<file path="src/rtl/timekeeper.sv">
// -----------------------------------------------------------------------------
// timekeeper
//
// Time-of-day counter (HH:MM:SS, 24-hour) held directly in BCD. A slow tick
// from an external divider is prescaled to seconds; two push buttons let the
// user set minutes and hours. All three inputs are asynchronous to the clock
// and are synchronized and edge-detected before use.
//
// Parameters
//   TICKS_PER_SEC  tick_in rising edges per second (1..255)
//
// Ports
//   clock      in   system clock, all state changes on its rising edge
//   reset_n    in   asynchronous active-low reset
//   tick_in    in   slow square wave, one tick per rising edge (async)
//   inc_min    in   minute-set button, one increment per 0->1 (async)
//   inc_hour   in   hour-set button, one increment per 0->1 (async)
//   sec_bcd    out  seconds, two BCD digits 00..59
//   min_bcd    out  minutes, two BCD digits 00..59
//   hour_bcd   out  hours, two BCD digits 00..23
//   sec_pulse  out  one-cycle strobe after seconds advance from a tick carry
//
// There is no handshake on this block: inputs are level signals sampled every
// clock, outputs are plain registers that are always valid.
// -----------------------------------------------------------------------------
module timekeeper #(
   parameter int unsigned TICKS_PER_SEC = 100
) (
   input  logic       clock,
   input  logic       reset_n,
   input  logic       tick_in,
   input  logic       inc_min,
   input  logic       inc_hour,
   output logic [7:0] sec_bcd,
   output logic [7:0] min_bcd,
   output logic [7:0] hour_bcd,
   output logic       sec_pulse
);

   localparam logic [7:0] PRESC_LAST = 8'(TICKS_PER_SEC - 1);

   // [0] and [1] form the two-flop synchronizer, [2] is the edge-detect flop.
   logic [2:0] tick_sync;
   logic [2:0] min_sync;
   logic [2:0] hour_sync;

   logic [7:0] prescaler;

   logic tick_rise;
   logic min_rise;
   logic hour_rise;
   logic sec_carry;
   logic min_carry;
   logic hour_carry;

   // Advance a two-digit BCD value by one, wrapping from 'last' to 00.
   function automatic logic [7:0] bcd_inc(input logic [7:0] v,
                                          input logic [7:0] last);
      logic [7:0] r;
      if (v == last)
         r = 8'h00;
      else if (v[3:0] == 4'h9)
         r = {v[7:4] + 4'h1, 4'h0};
      else
         r = {v[7:4], v[3:0] + 4'h1};
      return r;
   endfunction

   assign tick_rise = tick_sync[1] & ~tick_sync[2];
   assign min_rise  = min_sync[1]  & ~min_sync[2];
   assign hour_rise = hour_sync[1] & ~hour_sync[2];

   assign sec_carry  = tick_rise & (prescaler == PRESC_LAST);
   // A minute-set press clears the seconds, so it swallows any carry
   // that arrives in the same cycle; minutes then advance only once.
   assign min_carry  = sec_carry & (sec_bcd == 8'h59) & ~min_rise;
   assign hour_carry = min_carry & (min_bcd == 8'h59);

   always_ff @(posedge clock or negedge reset_n) begin
      if (!reset_n) begin
         // Synchronizers preset high: an input already high at release
         // must not look like a fresh rising edge.
         tick_sync <= 3'b111;
         min_sync  <= 3'b111;
         hour_sync <= 3'b111;
         prescaler <= 8'h00;
         sec_bcd   <= 8'h00;
         min_bcd   <= 8'h00;
         hour_bcd  <= 8'h00;
         sec_pulse <= 1'b0;
      end else begin
         tick_sync <= {tick_sync[1:0], tick_in};
         min_sync  <= {min_sync[1:0],  inc_min};
         hour_sync <= {hour_sync[1:0], inc_hour};

         sec_pulse <= sec_carry & ~min_rise;

         if (min_rise) begin
            prescaler <= 8'h00;
            sec_bcd   <= 8'h00;
            min_bcd   <= bcd_inc(min_bcd, 8'h59);
         end else if (tick_rise) begin
            if (sec_carry) begin
               prescaler <= 8'h00;
               sec_bcd   <= bcd_inc(sec_bcd, 8'h59);
               if (min_carry)
                  min_bcd <= bcd_inc(min_bcd, 8'h59);
            end else begin
               prescaler <= prescaler + 8'h01;
            end
         end

         // A button press and a carry in the same cycle still count once.
         if (hour_rise | hour_carry)
            hour_bcd <= bcd_inc(hour_bcd, 8'h23);
      end
   end

endmodule

</file>
<file path="config.mk">
export PLATFORM = asap7
export DESIGN_NAME = timekeeper
export DESIGN_NICKNAME = d
export VERILOG_FILES = /design/src/rtl/timekeeper.sv
export SDC_FILE = /design/constraint.sdc
export NUM_CORES = 1
export LEC_CHECK = 0
export ABC_AREA = 0
export BUFFER_PORTS_ARGS = -buffer_cell BUFx4_ASAP7_75t_R
export CAP_MARGIN = 20
export CORE_ASPECT_RATIO = 0.7
export CORE_MARGIN = 1
export CORE_UTILIZATION = 58
export CORNER = TC
export CTS_BUF_LIST = BUFx4_ASAP7_75t_R BUFx8_ASAP7_75t_R BUFx16f_ASAP7_75t_R
export CTS_CLUSTER_SIZE = 8
export DETAILED_ROUTE_END_ITERATION = 6
export MAX_ROUTING_LAYER = M5
export PLACE_DENSITY = 0.82
export SETUP_SLACK_MARGIN = 10.0
export SLEW_MARGIN = 20
export SYNTH_ARGS = -nofsm -noshare
export SYNTH_HDL_FRONTEND = slang
export SYNTH_SLANG_ARGS = --single-unit
export TNS_END_PERCENT = 20
</file>
<file path="constraint.sdc">
# times in ps, capacitances in fF
create_clock -name clock -period 420 [get_ports clock]
set_clock_uncertainty 10 [all_clocks]
set_input_delay 84 -clock clock [delete_from_list [all_inputs] [get_ports clock]]
set_output_delay 84 -clock clock [all_outputs]
set_load 2 [all_outputs]
</file>
==> results of run 1 <==
==> routing by layer <==
metal  part of all wire [%]  GRT usage, %
M5                      2.2          1.96
M3                       47          13.2
M4                      9.8          2.44
M2                       41          19.1
M6                        0             -
M7                        0             -
==> final timing paths <==
check / to / slack [ps] / cells after the start
setup / recovery: hour_bcd[7] / 44 / 6
hold / removal: hour_sync[0] / 22 / 1
setup reg to reg: hour_bcd[7] / 44 / 6
hold reg to reg: hour_sync[1] / 37 / 1
max in group asynchronous: tick_sync[1] / 306 / 1
min in group asynchronous: hour_bcd[2] / 31 / 1
==> power by group <==
part / switching [mW] / total, mW / internal [mW]
combinational: 0.0577 / 0.122 / 0.0647
sequential: 0.0263 / 0.140 / 0.114
clock: 0.0386 / 0.0665 / 0.0279
total: 0.123 / 0.329 / 0.207
==> placed cells by master, fill, tap and decap left out, types with 7 or more instances in the layout <==
| cell type | instances |
|---|---|
| BUFx4 | 35 |
| AO21x1 | 9 |
| OR4x1 | 8 |
| XNOR2x2 | 7 |
| INVx1 | 35 |
| AND3x1 | 10 |
| DFFASRHQNx1 | 42 |
| OR3x1 | 11 |
| OA21x2 | 7 |
| AND2x2 | 12 |
| TIEHIx1 | 42 |
| NAND2x1 | 10 |
==> flip-flops by register name, summed over array words and instances (netlist names) <==
signal / count
min_bcd: 8
prescaler: 8
tick_sync: 3
sec_bcd: 8
hour_sync: 3
sec_pulse: 1
min_sync: 3
hour_bcd: 8
==> worst max-delay path, cell delays in order (launching register included) <==
cell and delay [ps]:
DFFASRHQNx1 70, OR2x2 33, OR5x1 59, AOI211x1 37, AO32x1 77, AND4x1 45, XNOR2x2 25
==> area by class of cell <==
| class | instances | area share [%] |
|---|---|---|
| flip-flops and latches | 42 | 43.3 |
| repair buffers | 29 | 8.05 |
| inverters | 35 | 4.16 |
| clock inverters | 2 | 0.436 |
| clock buffers | 6 | 1.66 |
| multi-input cells | 119 | 33.9 |
| tie cells | 42 | 4.99 |
| well taps | 44 | 3.49 |
==> stage by stage <==
step	area [um2]	setup slack, ps	hold WS [ps]	cells	total power [mW]
6_report	36.8	44.2	22.2	319	0.329
5_1_grt	36.8	29.1	19.1	319	0.341
4_1_cts	36.8	44.6	21.7	319	0.330
3_5_place_dp	36.0	48.5	37.8	311	0.265
3_3_place_gp	36.0	56.8	36.8	311	0.263
2_1_floorplan	32.2	96.5	36.6	243	0.224
==> cell families (layout without fill, tap and decap cells) <==
kind of cell | after synthesis | count (layout)
other | 1 | 42
DFF | 42 | 42
xor gates and xnor gates | 12 | 12
buffers and inverters | 40 | 72
and+or+nand+nor | 71 | 71
AOI/OAI and AO/OA | 36 | 36
==> reports/qor.yml, run 1 <==
nets: 279
port_buffers: 29
synth_compound_area_share_pct: 13.2
areaGrowthSynthToFinish_pct: 20.9
tightest_slew_ps: 110
clock-root-buffer: "BUFx4"
synth_fa_ha_area_share_pct: 0
die-area_um2: 85.9
crit_required_ps: 450
avgViaCountPerCell: 6.47
postCtsSetupRepairBufs: 0
nFillCells: 267
n_antenna_cell: 0
wl_m4_um: 49
synth.distinct_cells: 28
io_pins: 30
syn_area_um2: 30.4
ys.flop_type: "DFFASRHQNx1"
rows: 22
yosysMostFrequentCell: "DFFASRHQNx1"
final_core_util_pct: 72.1
finalSetupViolCount: 0
ys_ff_latch: 42
fmax_ghz: 2.66
clkSinkCount: 42
fin_tns_setup_ps: 0
route.m3.wl_um: 235
synth_xor_area_share_pct: 6.38
synth_area_leaders: "DFFASRHQNx1 52%, INVx1 5.0%, XNOR2x2 3.7%"
synth_top_area_share_pct: 52.3
drive_above_1_share_pct: 26.9
hold_class: "in -> reg"
async_reset_ff_share_pct: 100
yosysWarnings: 1
criticalPathCategory: "reg -> reg"
hold_buffers: 0
arrival_ps: 406
pwr_density_cell_mw_per_mm2: 8950
finalHoldViolations: 0
status: "finished clean"
clk_latency_ps: 57
drt_iter0_drc: 89
syn-mean-instance-area_um2: 0.151
synth_top_cell_by_area: "DFFASRHQNx1"
synth_cells: 202
drv_cap: 0
die_h_um: 8.06
grt_usage_pct: 9.64
synth_simple_gate_area_share_pct: 21.5
drc: 0
grt_first_pass_wirelength_um: 817
synth_common_cells: "42 x DFFASRHQNx1, 35 x INVx1, 12 x AND2x2, 11 x OR3x1"
gr-total-overflow: 0
numCtsBuffers: 5
cts_tree: "done"
p_leak_nw: 26.3
h-tree-depth: 2
synth_comb_area_leader: "simple AND/OR/NAND/NOR gates"
min_from: "inc_hour"
m2_length_um: 205
place_congestion: 0.559
report.final.slew_viol_count: 0
wire_per_inst_um: 1.57
start_kind: "register"
num_vias: 2064
multiInputGateArea_um2: 12.5
start_util_pct: 59.6
core_um2: 51.0
dr.pass1.iters: 3
peakVddDrop_uv: 4800
dp_hpwl_um: 379
die_x_um: 10.7
r2r-start: "prescaler[0]"
grt_max_degree: 43
cts_buffer_depth: 2
ys_seq_area_share_pct: 52.3
path_max_fanout: 12
wl_um: 501
cp-startpoint: "prescaler[0]"
slew_headroom_pct: 65.5
ant_nets: 0
finalCriticalPeriod_ps: 376
ctsResizeCount: 0
finalCritPeriodShare_pct: 89.5
end_kind: "register"
grt_pass1_vias: 1830
seq_area_um2: 15.9
rsz0062_at_grt: "no"
clk_pin_slew_ps: 25
No activity file was read; power rests on OpenSTA's default activity.
==> inputs of run 2 (changes only) <==
--- a/config.mk
+++ b/config.mk
@@ -10,13 +10,13 @@
 export CAP_MARGIN = 20
 export CORE_ASPECT_RATIO = 0.7
 export CORE_MARGIN = 1
-export CORE_UTILIZATION = 58
+export CORE_UTILIZATION = 55
 export CORNER = TC
 export CTS_BUF_LIST = BUFx4_ASAP7_75t_R BUFx8_ASAP7_75t_R BUFx16f_ASAP7_75t_R
 export CTS_CLUSTER_SIZE = 8
 export DETAILED_ROUTE_END_ITERATION = 6
 export MAX_ROUTING_LAYER = M5
-export PLACE_DENSITY = 0.82
+export PLACE_DENSITY = 0.79
 export SETUP_SLACK_MARGIN = 10.0
 export SLEW_MARGIN = 20
 export SYNTH_ARGS = -nofsm -noshare
--- a/constraint.sdc
+++ b/constraint.sdc
@@ -3,4 +3,4 @@
 set_clock_uncertainty 10 [all_clocks]
 set_input_delay 84 -clock clock [delete_from_list [all_inputs] [get_ports clock]]
 set_output_delay 84 -clock clock [all_outputs]
-set_load 2 [all_outputs]
+set_load 1 [all_outputs]
==> run 2 against run 1 <==
Net effect: combinational power is 6% lower; count of clock-buffer cells in the layout grew 1; register-to-register slack better by 29 ps; wire length down 2.2%.
==> reports/qor.yml, run 2 (synthesis gave the netlist of run 1 again) <==
fmax_ghz: 2.88
finalHoldViolations: 0
wl_m4_um: 42
nets: 280
ant_nets: 0
clock-root-buffer: "BUFx4"
grt_usage_pct: 8.98
finalCriticalPeriod_ps: 347
route.m3.wl_um: 221
arrival_ps: 374
dr.pass1.iters: 3
ctsResizeCount: 0
peakVddDrop_uv: 4480
die-area_um2: 89.5
fin_tns_setup_ps: 0
placed_area_um2: 36.1
io_pins: 30
nFillCells: 299
avgViaCountPerCell: 6.27
tightest_slew_ps: 115
slew_headroom_pct: 64.2
p_leak_nw: 26.5
postCtsSetupRepairBufs: 0
clk_pin_slew_ps: 24
cpPeakStageDelay_ps: 69
path_max_fanout: 7
dp_hpwl_um: 372
cts_tree: "done"
areaGrowthSynthToFinish_pct: 21.5
grt_pass1_vias: 1794
worstPathCellList: "OR2x2 -> OR5x1 -> AOI211x1 -> AO32x1 -> BUFx3 -> NAND2x1 -> XNOR2x1"
hold_buffers: 0
clk_latency_ps: 56
gr-total-overflow: 0
drv_cap: 0
grt_first_pass_wirelength_um: 809
finalSetupViolCount: 0
core_um2: 52.6
h-tree-depth: 2
cts_buffer_depth: 2
multiInputGateArea_um2: 12.5
criticalPathCategory: "reg -> reg"
status: "finished clean"
m2_length_um: 218
wire_per_inst_um: 1.53
die_h_um: 8.22
wl_um: 490
num_vias: 2007
final_area_um2: 36.9
top_layer: "M5"
rsz0062_at_grt: "no"
n_antenna_cell: 0
grt_max_degree: 43
die_x_um: 10.9
crit_slowest_cell: "DFFASRHQNx1"
end_kind: "register"
clkSinkCount: 42
start_kind: "register"
drive_above_1_share_pct: 27.2
place_congestion: 0.562
finalCritPeriodShare_pct: 82.6
hold_class: "in -> reg"
seq_area_um2: 15.9
pwr_density_cell_mw_per_mm2: 8810
numCtsBuffers: 5
report.final.slew_viol_count: 0
start_util_pct: 57.8
crit_required_ps: 447
final_cell_mix: "42 x DFFASRHQNx1, 42 x TIEHIx1, 35 x INVx1, 35 x BUFx4, 12 x AND2x2"
drc: 0
port_buffers: 29
drt_iter0_drc: 68
rows: 22
run 2: final cells by class:
| cell class | instances | share of cell area [%] |
|---|---|---|
| Sequential cell | 42 | 43.1 |
| Multi-Input combinational cell | 119 | 33.8 |
| Timing Repair Buffer | 30 | 8.25 |
| Tie cell | 42 | 4.97 |
| Inverter | 35 | 4.14 |
| Tap cell | 44 | 3.47 |
| Clock buffer | 7 | 2.13 |
| Clock inverter | 1 | 0.158 |
run 2: final timing paths:
check                             start      endpoint  slack [ps]  cells after the start
setup / recovery           prescaler[0]   hour_bcd[4]          73                      7
hold / removal                 inc_hour  hour_sync[0]          24                      1
setup reg to reg           prescaler[0]   hour_bcd[4]          73                      7
hold reg to reg            hour_sync[0]  hour_sync[1]          36                      1
max in group asynchronous       reset_n  hour_sync[2]         299                      1
min in group asynchronous       reset_n    min_bcd[5]          34                      1
run 2: stage by stage:
step                      total power, mW  instances  hold WS [ps]  setup slack [ps]  utilization (%)
after detailed placement            0.258        312          37.3              74.1             68.6
after floorplan                     0.218        243          36.6              96.5                -
after global placement              0.257        312          36.9              77.9             68.6
after CTS                           0.328        320          23.8              75.8             70.2
final                               0.326        320          24.1              73.2             70.2
after global routing                0.337        320          21.2              65.2             70.2
run 2: layer usage:
layer	track usage [%]	vias to the layer above
M6	-	0
M4	1.98	17
M2	18.5	1092
M5	1.29	0
M1	-	774
M3	12.2	124
M7	-	-
run 2: critical path: cells and delay by family (launching register included):
| family | cells | cell delay (ps) |
|---|---|---|
| AO/OA/AOI/OAI | 2 | 93 |
| XOR/XNOR | 1 | 13 |
| buffers and inverters | 1 | 35 |
| AND/OR/NAND/NOR | 3 | 107 |
| flip-flops | 1 | 69 |
run 2: report_power, final:
group / leakage (nW) / internal, mW / total, mW / switching (mW)
registers: 6.71 / 0.114 / 0.140 / 0.0259
clock network: 1.01 / 0.0343 / 0.0703 / 0.0360
logic: 18.8 / 0.0647 / 0.115 / 0.0507
total: 26.5 / 0.213 / 0.326 / 0.113
==> inputs of run 3 (changes only) <==
--- a/config.mk
+++ b/config.mk
@@ -10,13 +10,13 @@
 export CAP_MARGIN = 20
 export CORE_ASPECT_RATIO = 0.7
 export CORE_MARGIN = 1
-export CORE_UTILIZATION = 55
+export CORE_UTILIZATION = 52
 export CORNER = TC
 export CTS_BUF_LIST = BUFx4_ASAP7_75t_R BUFx8_ASAP7_75t_R BUFx16f_ASAP7_75t_R
 export CTS_CLUSTER_SIZE = 8
 export DETAILED_ROUTE_END_ITERATION = 6
 export MAX_ROUTING_LAYER = M5
-export PLACE_DENSITY = 0.79
+export PLACE_DENSITY = 0.78
 export SETUP_SLACK_MARGIN = 10.0
 export SLEW_MARGIN = 20
 export SYNTH_ARGS = -nofsm -noshare
==> constraint.sdc (replaced) <==
# times in ps, capacitances in fF
create_clock -name clock -period 300 [get_ports clock]
set_clock_uncertainty 10 [all_clocks]
set_input_delay 60 -clock clock [delete_from_list [all_inputs] [get_ports clock]]
set_output_delay 60 -clock clock [all_outputs]
set_load 1 [all_outputs]
==> run 3 against run 2 <==
Net effect: the run now ends with setup timing unresolved; die area grew 4.5%; non-clock buffer count rose by 31; critical path depth is 1 lower; setup slack worse by 81 ps; critical endpoint is now sec_bcd[7].
==> reports/qor.yml, run 3 (synthesis gave the netlist of run 1 again) <==
core_um2: 56.3
dp_hpwl_um: 410
rsz0062_at_grt: "yes"
dp_slack_ps: -6.85
reg2reg_depth: 6
die_h_um: 8.40
clk_latency_ps: 56
drive_above_1_share_pct: 35.2
r2r-start: "prescaler[0]"
grt_usage_pct: 9.89
cts_tree: "done"
path_max_fanout: 4
end_kind: "register"
switchingPower_mw: 0.166
finalHoldViolations: 0
grt_first_pass_wirelength_um: 917
report.final.slew_viol_count: 0
die_x_um: 11.1
crit_buf_inv: 0
combPwrFrac_pct: 41.4
numCtsBuffers: 5
nFillCells: 323
tightest_slew_ps: 112
start_kind: "register"
seqPwrFrac_pct: 38.0
reg2reg_to: "sec_bcd[7]"
cpMostUsedCell: "OR5x1"
gr-total-overflow: 0
areaGrowthSynthToFinish_pct: 31.1
peakVddDrop_uv: 7000
place_congestion: 0.577
rrSetupSlack_ps: -8
drc: 0
finalCriticalPeriod_ps: 308
rows: 23
avgViaCountPerCell: 6.25
n_antenna_cell: 0
dr.pass1.iters: 4
fmax_ghz: 3.25
crit_required_ps: 330
seq_area_um2: 15.9
worstPathCellList: "OR2x2 -> OR5x1 -> OA21x2 -> OR5x1 -> XNOR2x2 -> AND2x2"
hold_class: "in -> async"
pwr_density_cell_mw_per_mm2: 12200
start_util_pct: 54.0
violations: "setup timing"
arrival_ps: 338
clock-root-buffer: "BUFx4"
wl_um: 540
nets: 311
num_vias: 2207
p_sw_share_pct: 34.2
crit_family: "simple AND/OR/NAND/NOR gates"
port_buffers: 29
slew_headroom_pct: 65.1
final_cell_mix: "42 x DFFASRHQNx1, 42 x TIEHIx1, 35 x INVx1, 35 x BUFx4, 27 x BUFx3"
finalWorstSetupSlack_ps: -7.87
internal-power_mw: 0.320
p_leak_nw: 31.4
die-area_um2: 93.6
io_pins: 30
drv_cap: 0
finalCritPeriodShare_pct: 103
p_clk_share_pct: 20.6
cts_buffer_depth: 2
clkSinkCount: 42
clk_pin_slew_ps: 24
finalSetupViolCount: 1
status: "complete, but fails checks"
multiInputGateArea_um2: 12.6
crit_slowest_cell: "DFFASRHQNx1"
total_power_mw: 0.486
cpPeakStageDelay_ps: 63
drt_iter0_drc: 71
wire_per_inst_um: 1.53
ant_nets: 0
grt_pass1_vias: 2069
h-tree-depth: 2
grt_max_degree: 43
criticalPathCategory: "reg -> reg"
## run 3: power groups by stage
stage	Sequential, mW	Combinational (mW)	Clock, mW
final	0.185	0.201	0.100
after CTS	0.185	0.202	0.100
after global placement	0.188	0.197	0
after floorplan	0.194	0.112	0
after detailed placement	0.188	0.200	0
after global routing	0.187	0.212	0.105
## run 3: layout make-up
type / instances / share of cell area, %
Timing Repair Buffer: 61 / 14.6
Sequential cell: 42 / 39.9
Clock buffer: 7 / 1.98
Tie cell: 42 / 4.61
Tap cell: 46 / 3.37
Clock inverter: 1 / 0.146
Multi-Input combinational cell: 119 / 31.5
Inverter: 35 / 3.84
## run 3: what timing repair did
item | in CTS | in global routing
resized for setup | 2 | 1
setup buffers | 0 | 1
endpoints found under the setup margin | 14 | 17
pin swaps | 13 | 10
hold buffers | 3 | 0
hold endpoints to repair | 3 | 0
## run 3: worst max-delay path by stage
stage | start | endpoint | slack [ps] | cells past startpoint
detailed placement | prescaler[0] | hour_bcd[4] | -7 | 7
floorplan | prescaler[0] | hour_bcd[5] | -9 | 7
global placement | prescaler[1] | hour_bcd[4] | -1 | 7
global route | prescaler[1] | sec_bcd[7] | -15 | 6
CTS | prescaler[0] | sec_bcd[7] | -8 | 6
finish | prescaler[0] | sec_bcd[7] | -8 | 6
## run 3: layer usage
| metal | wire length [um] | vias up | global-route usage, % |
|---|---|---|---|
| M2 | 227 | 1234 | 19.4 |
| M1 | - | 835 | - |
| M7 | 0 | - | - |
| M6 | 0 | 0 | - |
| M4 | 44 | 16 | 2.11 |
| M3 | 256 | 122 | 14.2 |
| M5 | 11 | 0 | 1.50 |
## run 3: per-stage QoR
| stage | hold WS (ps) | instance area [um2] | cells | util, % | setup TNS [ps] |
|---|---|---|---|---|---|
| 2_1_floorplan | 23.3 | 32.3 | 243 | - | -25.6 |
| 3_3_place_gp | 37.0 | 38.6 | 341 | 68.5 | -1.36 |
| 3_5_place_dp | 37.3 | 38.6 | 341 | 68.5 | -8.94 |
| 4_1_cts | 12.2 | 39.8 | 352 | 70.6 | -14.2 |
| 5_1_grt | 10.5 | 39.9 | 353 | 70.8 | -27.9 |
| 6_report | 8.96 | 39.9 | 353 | 70.8 | -7.87 |
